[src/rtl/logic_unit_arbiter_if.sv]
// Request/operand bundle and grant/result bundle between the clients and logic_unit_arbiter.
// The arbiter connects through the slave modport; the client side uses master.
interface logic_unit_arbiter_if #(
   parameter int unsigned N = 4,
   parameter int unsigned W = 8
);
   logic [N-1:0]   req;
   logic [2*N-1:0] op;
   logic [N*W-1:0] A;
   logic [N*W-1:0] B;
   logic [N-1:0]   gnt;
   logic [N-1:0]   done;
   logic [W-1:0]   Y;
   logic           busy;
   logic [15:0]    op_count;

   modport master (
      output req, op, A, B,
      input  gnt, done, Y, busy, op_count
   );

   modport slave (
      input  req, op, A, B,
      output gnt, done, Y, busy, op_count
   );
endinterface

[src/rtl/logic_unit_arbiter.sv]
// Round-robin arbiter sharing one registered AND/OR/XOR/NAND unit among N requesters.
// Each granted operation walks IDLE -> GRANT -> EXEC; every output comes straight from a flop.
module logic_unit_arbiter #(
   parameter int unsigned N = 4,
   parameter int unsigned W = 8
) (
   input logic                 clk,
   input logic                 rst_n,
   logic_unit_arbiter_if.slave io_bus
);
   localparam int unsigned IdxW = (N > 1) ? $clog2(N) : 1;
   localparam int unsigned SumW = IdxW + 1;

   typedef enum logic [1:0] {
      StIdle,
      StGrant,
      StExec
   } state_e;

   state_e          r_state;
   logic [IdxW-1:0] r_last;
   logic [W-1:0]    r_opa;
   logic [W-1:0]    r_opb;
   logic [1:0]      r_op;
   logic [N-1:0]    r_gnt;
   logic [N-1:0]    r_done;
   logic [W-1:0]    r_y;
   logic            r_busy;
   logic [15:0]     r_op_count;

   state_e          w_state_nxt;
   logic [IdxW-1:0] w_last_nxt;
   logic [W-1:0]    w_opa_nxt;
   logic [W-1:0]    w_opb_nxt;
   logic [1:0]      w_op_nxt;
   logic [N-1:0]    w_gnt_nxt;
   logic [N-1:0]    w_done_nxt;
   logic [W-1:0]    w_y_nxt;
   logic            w_busy_nxt;
   logic [15:0]     w_cnt_nxt;

   logic [W-1:0]    w_a_arr  [N];
   logic [W-1:0]    w_b_arr  [N];
   logic [1:0]      w_op_arr [N];

   logic [2*N-1:0]  w_req2;
   logic [SumW-1:0] w_base;
   logic [N-1:0]    w_rot;
   logic [IdxW-1:0] w_off;
   logic [SumW-1:0] w_sum;
   logic [IdxW-1:0] w_win;
   logic            w_found;
   logic [W-1:0]    w_result;

   for (genvar g = 0; g < N; g++) begin : g_unpack
      assign w_a_arr[g]  = io_bus.A[g*W +: W];
      assign w_b_arr[g]  = io_bus.B[g*W +: W];
      assign w_op_arr[g] = io_bus.op[2*g +: 2];
   end

   // Rotate req so bit 0 is requester last+1, take the lowest set bit, then undo the rotation.
   always_comb begin
      w_req2  = {io_bus.req, io_bus.req};
      w_base  = {1'b0, r_last} + SumW'(1);
      w_rot   = w_req2[w_base +: N];
      w_found = 1'b0;
      w_off   = '0;
      for (int unsigned j = 0; j < N; j++) begin
         if (!w_found && w_rot[IdxW'(j)]) begin
            w_found = 1'b1;
            w_off   = IdxW'(j);
         end
      end
      w_sum = w_base + SumW'(w_off);
      w_win = (w_sum >= SumW'(N)) ? IdxW'(w_sum - SumW'(N)) : IdxW'(w_sum);
   end

   always_comb begin
      unique case (r_op)
         2'b00:   w_result = r_opa & r_opb;
         2'b01:   w_result = r_opa | r_opb;
         2'b10:   w_result = r_opa ^ r_opb;
         default: w_result = ~(r_opa & r_opb);
      endcase
   end

   always_comb begin
      w_state_nxt = r_state;
      w_last_nxt  = r_last;
      w_opa_nxt   = r_opa;
      w_opb_nxt   = r_opb;
      w_op_nxt    = r_op;
      w_gnt_nxt   = '0;
      w_done_nxt  = '0;
      w_y_nxt     = r_y;
      w_busy_nxt  = 1'b0;
      w_cnt_nxt   = r_op_count;

      unique case (r_state)
         StIdle: begin
            if (w_found) begin
               w_opa_nxt   = w_a_arr[w_win];
               w_opb_nxt   = w_b_arr[w_win];
               w_op_nxt    = w_op_arr[w_win];
               w_last_nxt  = w_win;
               w_gnt_nxt   = N'(1) << w_win;
               w_busy_nxt  = 1'b1;
               w_state_nxt = StGrant;
            end
         end
         StGrant: begin
            w_y_nxt     = w_result;
            w_done_nxt  = N'(1) << r_last;
            w_busy_nxt  = 1'b1;
            w_state_nxt = StExec;
         end
         StExec: begin
            if (r_op_count != 16'hFFFF) begin
               w_cnt_nxt = r_op_count + 16'd1;
            end
            w_state_nxt = StIdle;
         end
         default: begin
            w_state_nxt = StIdle;
         end
      endcase
   end

   // Pointer resets to N-1 so requester 0 is searched first.
   always_ff @(posedge clk or negedge rst_n) begin
      if (!rst_n) begin
         r_state    <= StIdle;
         r_last     <= IdxW'(N - 1);
         r_opa      <= '0;
         r_opb      <= '0;
         r_op       <= '0;
         r_gnt      <= '0;
         r_done     <= '0;
         r_y        <= '0;
         r_busy     <= 1'b0;
         r_op_count <= '0;
      end else begin
         r_state    <= w_state_nxt;
         r_last     <= w_last_nxt;
         r_opa      <= w_opa_nxt;
         r_opb      <= w_opb_nxt;
         r_op       <= w_op_nxt;
         r_gnt      <= w_gnt_nxt;
         r_done     <= w_done_nxt;
         r_y        <= w_y_nxt;
         r_busy     <= w_busy_nxt;
         r_op_count <= w_cnt_nxt;
      end
   end

   assign io_bus.gnt      = r_gnt;
   assign io_bus.done     = r_done;
   assign io_bus.Y        = r_y;
   assign io_bus.busy     = r_busy;
   assign io_bus.op_count = r_op_count;
endmodule

[src/flat_wrapper.sv]
// flat-port wrapper written by rule: the top's interface ports become plain ports
module logic_unit_arbiter_flat 
#(
   parameter int unsigned N = 4,
   parameter int unsigned W = 8
)
  (clk, rst_n, io_bus_req, io_bus_op, io_bus_A, io_bus_B, io_bus_gnt, io_bus_done, io_bus_Y, io_bus_busy, io_bus_op_count);
  logic_unit_arbiter_if #(.N(N), .W(W)) io_bus_i ();
  input logic clk;
  input logic rst_n;
  input wire logic [$bits(io_bus_i.req)-1:0] io_bus_req;
  input wire logic [$bits(io_bus_i.op)-1:0] io_bus_op;
  input wire logic [$bits(io_bus_i.A)-1:0] io_bus_A;
  input wire logic [$bits(io_bus_i.B)-1:0] io_bus_B;
  output wire logic [$bits(io_bus_i.gnt)-1:0] io_bus_gnt;
  output wire logic [$bits(io_bus_i.done)-1:0] io_bus_done;
  output wire logic [$bits(io_bus_i.Y)-1:0] io_bus_Y;
  output wire logic [$bits(io_bus_i.busy)-1:0] io_bus_busy;
  output wire logic [$bits(io_bus_i.op_count)-1:0] io_bus_op_count;
  assign io_bus_i.req = io_bus_req;
  assign io_bus_i.op = io_bus_op;
  assign io_bus_i.A = io_bus_A;
  assign io_bus_i.B = io_bus_B;
  assign io_bus_gnt = io_bus_i.gnt;
  assign io_bus_done = io_bus_i.done;
  assign io_bus_Y = io_bus_i.Y;
  assign io_bus_busy = io_bus_i.busy;
  assign io_bus_op_count = io_bus_i.op_count;
  logic_unit_arbiter #(.N(N), .W(W)) u_core (.clk(clk), .rst_n(rst_n), .io_bus(io_bus_i));
endmodule
[config.mk]
export PLATFORM = asap7
export DESIGN_NAME = logic_unit_arbiter_flat
export DESIGN_NICKNAME = d
export VERILOG_FILES = /design/src/rtl/logic_unit_arbiter_if.sv /design/src/rtl/logic_unit_arbiter.sv /design/src/flat_wrapper.sv
export SDC_FILE = /design/constraint.sdc
export NUM_CORES = 1
export LEC_CHECK = 0
export BUFFER_PORTS_ARGS = -buffer_cell BUFx2_ASAP7_75t_R
export CAP_MARGIN = 20
export CORE_UTILIZATION = 55
export CORNER = WC
export CTS_BUF_LIST = BUFx8_ASAP7_75t_R
export DETAILED_ROUTE_END_ITERATION = 16
export GPL_TIMING_DRIVEN = 0
export PLACE_DENSITY_LB_ADDON = 0.25
export SETUP_SLACK_MARGIN = 40.0
export SLEW_MARGIN = 10
export SYNTH_ARGS = -nofsm -noshare
export SYNTH_HDL_FRONTEND = slang
export SYNTH_SLANG_ARGS = --single-unit
export TNS_END_PERCENT = 5
[constraint.sdc]
# times in ps, capacitances in fF
create_clock -name clk -period 620 [get_ports clk]
set_clock_uncertainty 5 [all_clocks]
set_input_delay 93 -clock clk [delete_from_list [all_inputs] [get_ports clk]]
set_output_delay 93 -clock clk [all_outputs]
set_load 0.5 [all_outputs]
==> results of run 1 <==
-- worst max path at each step --
stage	depth (start not counted)	to	startpoint	slack (ps)
2_1_floorplan	8	u_core.r_opa[1]	io_bus_req[3]	171
3_3_place_gp	8	u_core.r_opb[5]	io_bus_req[1]	125
3_5_place_dp	8	u_core.r_opb[1]	io_bus_req[1]	124
4_1_cts	7	u_core.r_opb[1]	u_core.r_last[1]	123
5_1_grt	7	u_core.r_opb[1]	u_core.r_last[1]	102
6_report	7	u_core.r_opb[1]	u_core.r_last[1]	122
-- sequential cells by signal (all words and copies together) (netlist names) --
| signal | cells |
|---|---|
| u_core.io_bus.Y | 8 |
| u_core.r_state | 2 |
| u_core.io_bus.op_count | 16 |
| u_core.io_bus.done | 4 |
| u_core.io_bus.gnt | 4 |
| u_core.r_opa | 8 |
| u_core.io_bus.busy | 1 |
| u_core.r_opb | 8 |
| u_core.r_op | 2 |
| u_core.r_last | 2 |
-- cell usage after synthesis --
library cell   n  area [sq um]
BUFx6f        20          2.92
OR5x1          1         0.117
MAJx2          8          1.05
AO21x1         3         0.262
NAND2x2        1         0.146
BUFx2         19          1.39
AND2x2         6         0.525
XNOR2x2        8          1.28
AO32x1         1         0.117
OR4x2          1         0.117
OAI21x1        4         0.467
BUFx4f         1         0.117
DFFASRHQNx1   55          20.8
AOI21x1        4         0.467
INVx2          1        0.0583
NAND2x1       27          2.36
OA21x2        48          4.90
INVx1         51          2.23
AND3x1         7         0.612
OR2x2          3         0.262
TIEHIx1        1        0.0437
AOI22x1        1         0.146
AO221x1       26          3.79
NOR2x1         9         0.787
AO22x1        19          2.49
OR3x1         14          1.22
BUFx3          4         0.350
AO221x2        1         0.160
XNOR2x1        2         0.350
OR4x1          8         0.816
NAND3x2        1         0.292
OA211x2       19          2.22
-- layer usage --
layer	vias up	share of wire, %
M1	1581	-
M2	2091	35
M3	271	47
M4	36	14
M5	0	3.6
M6	0	0
M7	-	0
-- power by group --
group / switching [W] / total [W] / internal (W)
combinational: 0.000132 / 0.000327 / 0.000194
sequential: 0.0000258 / 0.000149 / 0.000123
clock: 0.0000271 / 0.0000510 / 0.0000239
total: 0.000185 / 0.000526 / 0.000340
-- area by class of cell --
class	count	area, sq um	share of cell area, %
multi-input combinational	222	25.0	37.2
sequential	55	20.8	31.1
timing repair buffer	111	8.54	12.7
buffer	44	4.77	7.11
tie	55	2.41	3.59
inverter	52	2.29	3.41
tap	72	2.10	3.13
clock buffer	5	0.875	1.30
clock inverter	3	0.292	0.435
-- logic make-up (layout without fill, tap and decap cells) --
| family | count (synthesis) | after routing | synth area share, % |
|---|---|---|---|
| compound gates | 126 | 126 | 28.4 |
| xor+xnor | 10 | 10 | 3.09 |
| fa+ha+maj | 8 | 8 | 1.98 |
| buf+inv | 96 | 215 | 13.3 |
| flops | 55 | 55 | 39.4 |
| other cells | 1 | 55 | 0.0827 |
| simple gates | 78 | 78 | 13.7 |
-- stage by stage --
| stage | util [%] | instances | hold WS (ps) | setup slack, ps |
|---|---|---|---|---|
| 2_1_floorplan | - | 428 | 45.2 | 171 |
| 3_3_place_gp | 68.8 | 609 | 81.4 | 125 |
| 3_5_place_dp | 69.4 | 611 | 81.6 | 124 |
| 4_1_cts | 70.6 | 619 | 9.61 | 123 |
| 5_1_grt | 70.6 | 619 | 8.09 | 102 |
| 6_report | 70.6 | 619 | 10.1 | 122 |
==> results by group, run 1 <==
STA
  – Max_slew headroom: 65.1%
  – Final setup TNS: 0 ps
  – RSZ-0062 raised after global routing: false
  – Final Critical Period: 498 ps
  – Fin. max-slew vios: 0
  – Final Hold Vio Count: 0
  – Max Fclk: 2.01 GHz
  – Slew @ Worst Pin: 112 ps
  – Period utilization: 80.4%
  – Final setup fails: 0

Layout
  – Commonest cells after routing, fill and taps aside: BUFx2, DFFASRHQNx1, TIEHIx1, INVx1, OA21x2
  – Commonest non-fill, non-tap cell in the layout: BUFx2
  – NumNets Final: 624
  – Design area: 67.1 sq um
  – Fillers: 534
  – Area growth from synthesis to layout: 26.8%
  – Fraction of layout cells with a size suffix above 1: 47.5%
  – Diodes inserted: 0

Worst setup path
  – Buf/Inv on CP: 3
  – Crit end category: register
  – CP max FO: 10
  – Largest stage delay on the critical path: 120 ps
  – CP Data Arrival Time: 534 ps
  – Slowest cell on the critical path: DFFASRHQNx1
  – CP Class: reg2reg
  – R2R Path End: u_core.r_opb[1]
  – Worst R2R Setup Slack: 122 ps
  – Cell count of the worst reg-to-reg path: 7
  – Largest delay share family, worst path: compound AO/OA/AOI/OAI gates
  – Reg2reg start: u_core.r_last[1]
  – Worst setup SP type: register
  – CP required: 656 ps
  – Crit-path cells: INVx1 -> AO32x1 -> AOI21x1 -> BUFx2 -> AO221x1 -> OA211x2 -> BUFx6f

Clocking
  – Post-CTS setup repair buffer count: 0
  – Root Driver: BUFx8
  – CTS H-tree depth: 2
  – CTS tree: done
  – CTS resizes: 0
  – Hold Buf Count CTS: 0
  – Clock Latency Late Sink: 71 ps
  – CTS buffer count: 5
  – CTS Buffer Depth: 2
  – Clock-pin slew on the worst setup and hold paths: 30 ps
  – # clock sinks: 55

Routing
  – Drt drc: 0
  – M3 WL: 489 um
  – Drt initial violations: 58
  – Vias per cell: 6.43
  – Routed WL per cell: 1.67 um
  – M2 wire length: 361 um
  – M4 routed WL: 147 um
  – Via Count: 3979
  – Router iterations before antenna repair: 4
  – WL final: 1.04 mm
  – DRT antenna net count: 0

Die
  – Initial Util: 55.7%
  – Die Y: 11.8 um
  – Die width: 11.8 um
  – Row count: 36
  – Core area: 95.0 sq um
  – IO Pins: 111
  – Die area: 139 sq um

Global route
  – Vias in the first global route: 3682
  – GR Layer Usage M2: 19.6%
  – M4 Resource Use GR: 4.74%
  – Total Routing Usage GR: 9.34%
  – Global route overflow: 0
  – Largest net degree at the start of global routing: 29
  – M3 Use GR: 19.2%
  – Global-route wire length before repair: 1.70 mm
  – Busiest grt layer: M2

Place
  – Dpl hpwl: 907 um
  – Placer Congestion: 0.586
  – # port buffers: 109
  – Area after DPL: 65.9 sq um

Yosys
  – Post-synthesis sequential area ratio: 39.4%
  – Post-synthesis register bit count: 55
  – Cells after Synth: 374
  – Yosys cell types: 32
  – Synthesized area per cell: 0.141 sq um
  – Mapped Area: 52.9 sq um
  – Synth warnings: 1

Power
  – Peak VDD IR: 2.70 mV
  – Leak pwr: 662 nW
  – Pwr Total: 0.000526 W
  – Power Density: 7840 nW/um^2

Outcome
  – Status: complete, no violations

Run
  – Max-cap violations: 0

Hold path
  – Hold WC Path Type: in2async
Note: power is estimated with default switching activity, not from simulation.
==> inputs of run 2 (changes only) <==
--- a/config.mk
+++ b/config.mk
@@ -5,9 +5,10 @@
 export SDC_FILE = /design/constraint.sdc
 export NUM_CORES = 1
 export LEC_CHECK = 0
+export ABC_AREA = 1
 export BUFFER_PORTS_ARGS = -buffer_cell BUFx2_ASAP7_75t_R
 export CAP_MARGIN = 20
-export CORE_UTILIZATION = 55
+export CORE_UTILIZATION = 51
 export CORNER = WC
 export CTS_BUF_LIST = BUFx8_ASAP7_75t_R
 export DETAILED_ROUTE_END_ITERATION = 16
==> constraint.sdc (replaced) <==
# times in ps, capacitances in fF
create_clock -name clk -period 435 [get_ports clk]
set_clock_uncertainty 5 [all_clocks]
set_input_delay 65.25 -clock clk [delete_from_list [all_inputs] [get_ports clk]]
set_output_delay 65.25 -clock clk [all_outputs]
set_load 0.5 [all_outputs]
==> run 2 against run 1 <==
The run now ends with negative setup slack unresolved. Final cell count increased by 20%. Critical endpoint is now u_core.r_op[1]. Largest cell class unchanged. Non-clock buffer count rose by 1. Sequential share of layout area decreased by 5.0 points. Total power up 130%. First-iteration DRC count decreased by 19%. Largest power group unchanged. Clock power increased by 33%.
==> results by group, run 2 <==
Power
  – Power Density: 15000 nW/um^2
  – Peak VDD IR: 7.00 mV
  – Leak pwr: 802 nW

Layout
  – Design area: 79.8 sq um
  – Largest register FFs: 16
  – Area growth from synthesis to layout: 27.4%
  – NumNets Final: 740
  – Fraction of layout cells with a size suffix above 1: 40.0%
  – Final cell count without fillers: 743
  – Fillers: 643
  – Diodes inserted: 0
  – Commonest non-fill, non-tap cell in the layout: BUFx2
  – Final core occ: 67.1%
  – Commonest cells after routing, fill and taps aside: BUFx2, OAI21x1, AND2x2, DFFASRHQNx1, TIEHIx1

Die
  – Die area: 171 sq um
  – Core area: 119 sq um
  – Die Y: 13.1 um
  – IO Pins: 111
  – Initial Util: 52.7%
  – Row count: 40
  – Die width: 13.1 um

Yosys
  – Post-synthesis sequential area ratio: 33.3%
  – Synth area leaders: DFFASRHQNx1, OAI21x1, AOI21x1, AND2x2, NAND2x1
  – Synth warnings: 1
  – Count leader, synth: OAI21x1
  – Synth top area share: 33.3%
  – Share of synthesized registers carrying an async set or reset: 100%
  – Post-synthesis register bit count: 55
  – Synthesized area per cell: 0.133 sq um
  – Largest area contributor in the netlist: DFFASRHQNx1
  – Yosys cell types: 34
  – Mapped Area: 62.7 sq um
  – Cells after Synth: 472
  – Most used DFF post-synth: DFFASRHQNx1
  – Most frequent cells after synthesis: OAI21x1, AND2x2, DFFASRHQNx1

Worst setup path
  – Crit end category: register
  – CP required: 470 ps
  – Worst setup SP type: register
  – CP Class: reg2reg
  – Largest stage delay on the critical path: 96 ps
  – CP max FO: 10
  – Slowest cell on the critical path: DFFASRHQNx1
  – CP Data Arrival Time: 570 ps
  – Crit-path cells: BUFx6f -> BUFx12f -> NAND2x2 -> INVx2 -> OAI21x1 -> NAND2x2 -> AOI21x1 -> OAI21x1 -> BUFx6f -> NAND2x2 -> BUFx6f -> AND2x2 -> OAI21x1 -> AOI21x1

Routing
  – Drt initial violations: 47
  – Routed WL per cell: 1.67 um
  – Via Count: 4714
  – DRT antenna net count: 0
  – Vias per cell: 6.34
  – WL final: 1.24 mm
  – Router iterations before antenna repair: 3
  – Drt drc: 0

STA
  – Slew @ Worst Pin: 102 ps
  – Fin. max-slew vios: 0
  – Max_slew headroom: 68.2%
  – Min setup slack post-route: -99.8 ps
  – Final setup fails: 42
  – Period utilization: 123%
  – Final Hold Vio Count: 0
  – Max Fclk: 1.87 GHz
  – RSZ-0062 raised after global routing: true
  – WHS: 3.74 ps
  – Final Critical Period: 535 ps

Place
  – Placer Congestion: 0.559
  – Place WS: -163 ps
  – Area after DPL: 76.0 sq um
  – Placed Cells: 718
  – Dpl hpwl: 1.03 mm
  – # port buffers: 110

Clocking
  – Clock-pin slew on the worst setup and hold paths: 28 ps
  – CTS Buffer Depth: 2
  – CTS buffer count: 5
  – Clock Latency Late Sink: 71 ps
  – Root Driver: BUFx8
  – CTS H-tree depth: 2
  – CTS tree: done
  – # clock sinks: 55

Global route
  – Largest net degree at the start of global routing: 29
  – Vias in the first global route: 4671
  – Global route overflow: 0
  – Global-route wire length before repair: 2.10 mm
  – Total Routing Usage GR: 9.43%

Outcome
  – Status: finished, violations left
  – Failing checks: negative setup slack

Run
  – Max-cap violations: 0

Hold path
  – Hold WC Path Type: in2async
==> run 2: through the flow <==
| stage | setup TNS [ps] | total power, W |
|---|---|---|
| floorplan | -3269 | 0.000941 |
| CTS | -3092 | 0.00120 |
| finish | -3095 | 0.00119 |
| global placement | -4838 | 0.00104 |
| detailed placement | -5092 | 0.00105 |
| global route | -3974 | 0.00125 |
==> run 2: worst paths after layout <==
check,from,to,slack (ps),cells after the start
max in group asynchronous,rst_n,u_core.r_last[0],334,3
worst max register to register,u_core.r_last[0],u_core.r_op[1],-100,14
worst min register to register,u_core.io_bus.Y[4],u_core.io_bus.Y[4],77,1
worst max-delay path,u_core.r_last[0],u_core.r_op[1],-100,14
min in group clk,io_bus_A[26],u_core.r_opa[2],43,5
worst min-delay path,rst_n,u_core.r_opb[4],4,2
==> run 2: cell families (layout without fill, tap and decap cells) <==
family,count (synthesis),in the layout,share of synthesized area (%)
simple gates,186,186,30.0
compound gates,143,143,26.4
buf+inv,82,219,9.05
flops,55,55,33.3
xor+xnor,5,5,1.28
other cells,1,55,0.0698
==> run 2: layout make-up <==
cell class / count / area (sq um) / share of cell area, %
clock inverter: 3 / 0.175 / 0.219
multi-input combinational: 334 / 36.7 / 45.9
tie: 55 / 2.41 / 3.01
timing repair buffer: 129 / 10.4 / 13.0
sequential: 55 / 20.8 / 26.1
clock buffer: 5 / 0.875 / 1.10
buffer: 27 / 3.63 / 4.55
inverter: 55 / 2.54 / 3.18
tap: 80 / 2.33 / 2.92
==> run 2: critical path, delay by kind of cell (launching register included) <==
kind | cells | cell delay [ps]
buffers and inverters | 5 | 167
and+or+nand+nor | 4 | 107
AOI/OAI and AO/OA | 5 | 124
DFF | 1 | 96
==> run 2: what timing repair did <==
item | 4_1_cts | 5_1_grt
setup buffers | 13 | 2
gates cloned | 1 | 0
hold endpoints to repair | 4 | 0
hold buffers | 1 | 0
pin swaps | 23 | 6
setup endpoints to repair | 42 | 42
resized for setup | 29 | 0
==> run 2: power by group <==
group	internal [W]	switching (W)
registers	0.000177	0.0000372
logic	0.000416	0.000495
clock network	0.0000321	0.0000358
==> run 2: routing by layer <==
metal / track usage [%] / up-vias / wire (um)
M7: 0 / - / 0
M6: 0 / 0 / 0
M5: 3.25 / 0 / 56
M4: 3.27 / 56 / 123
M3: 19.1 / 239 / 620
M2: 20.6 / 2546 / 439
M1: - / 1873 / -
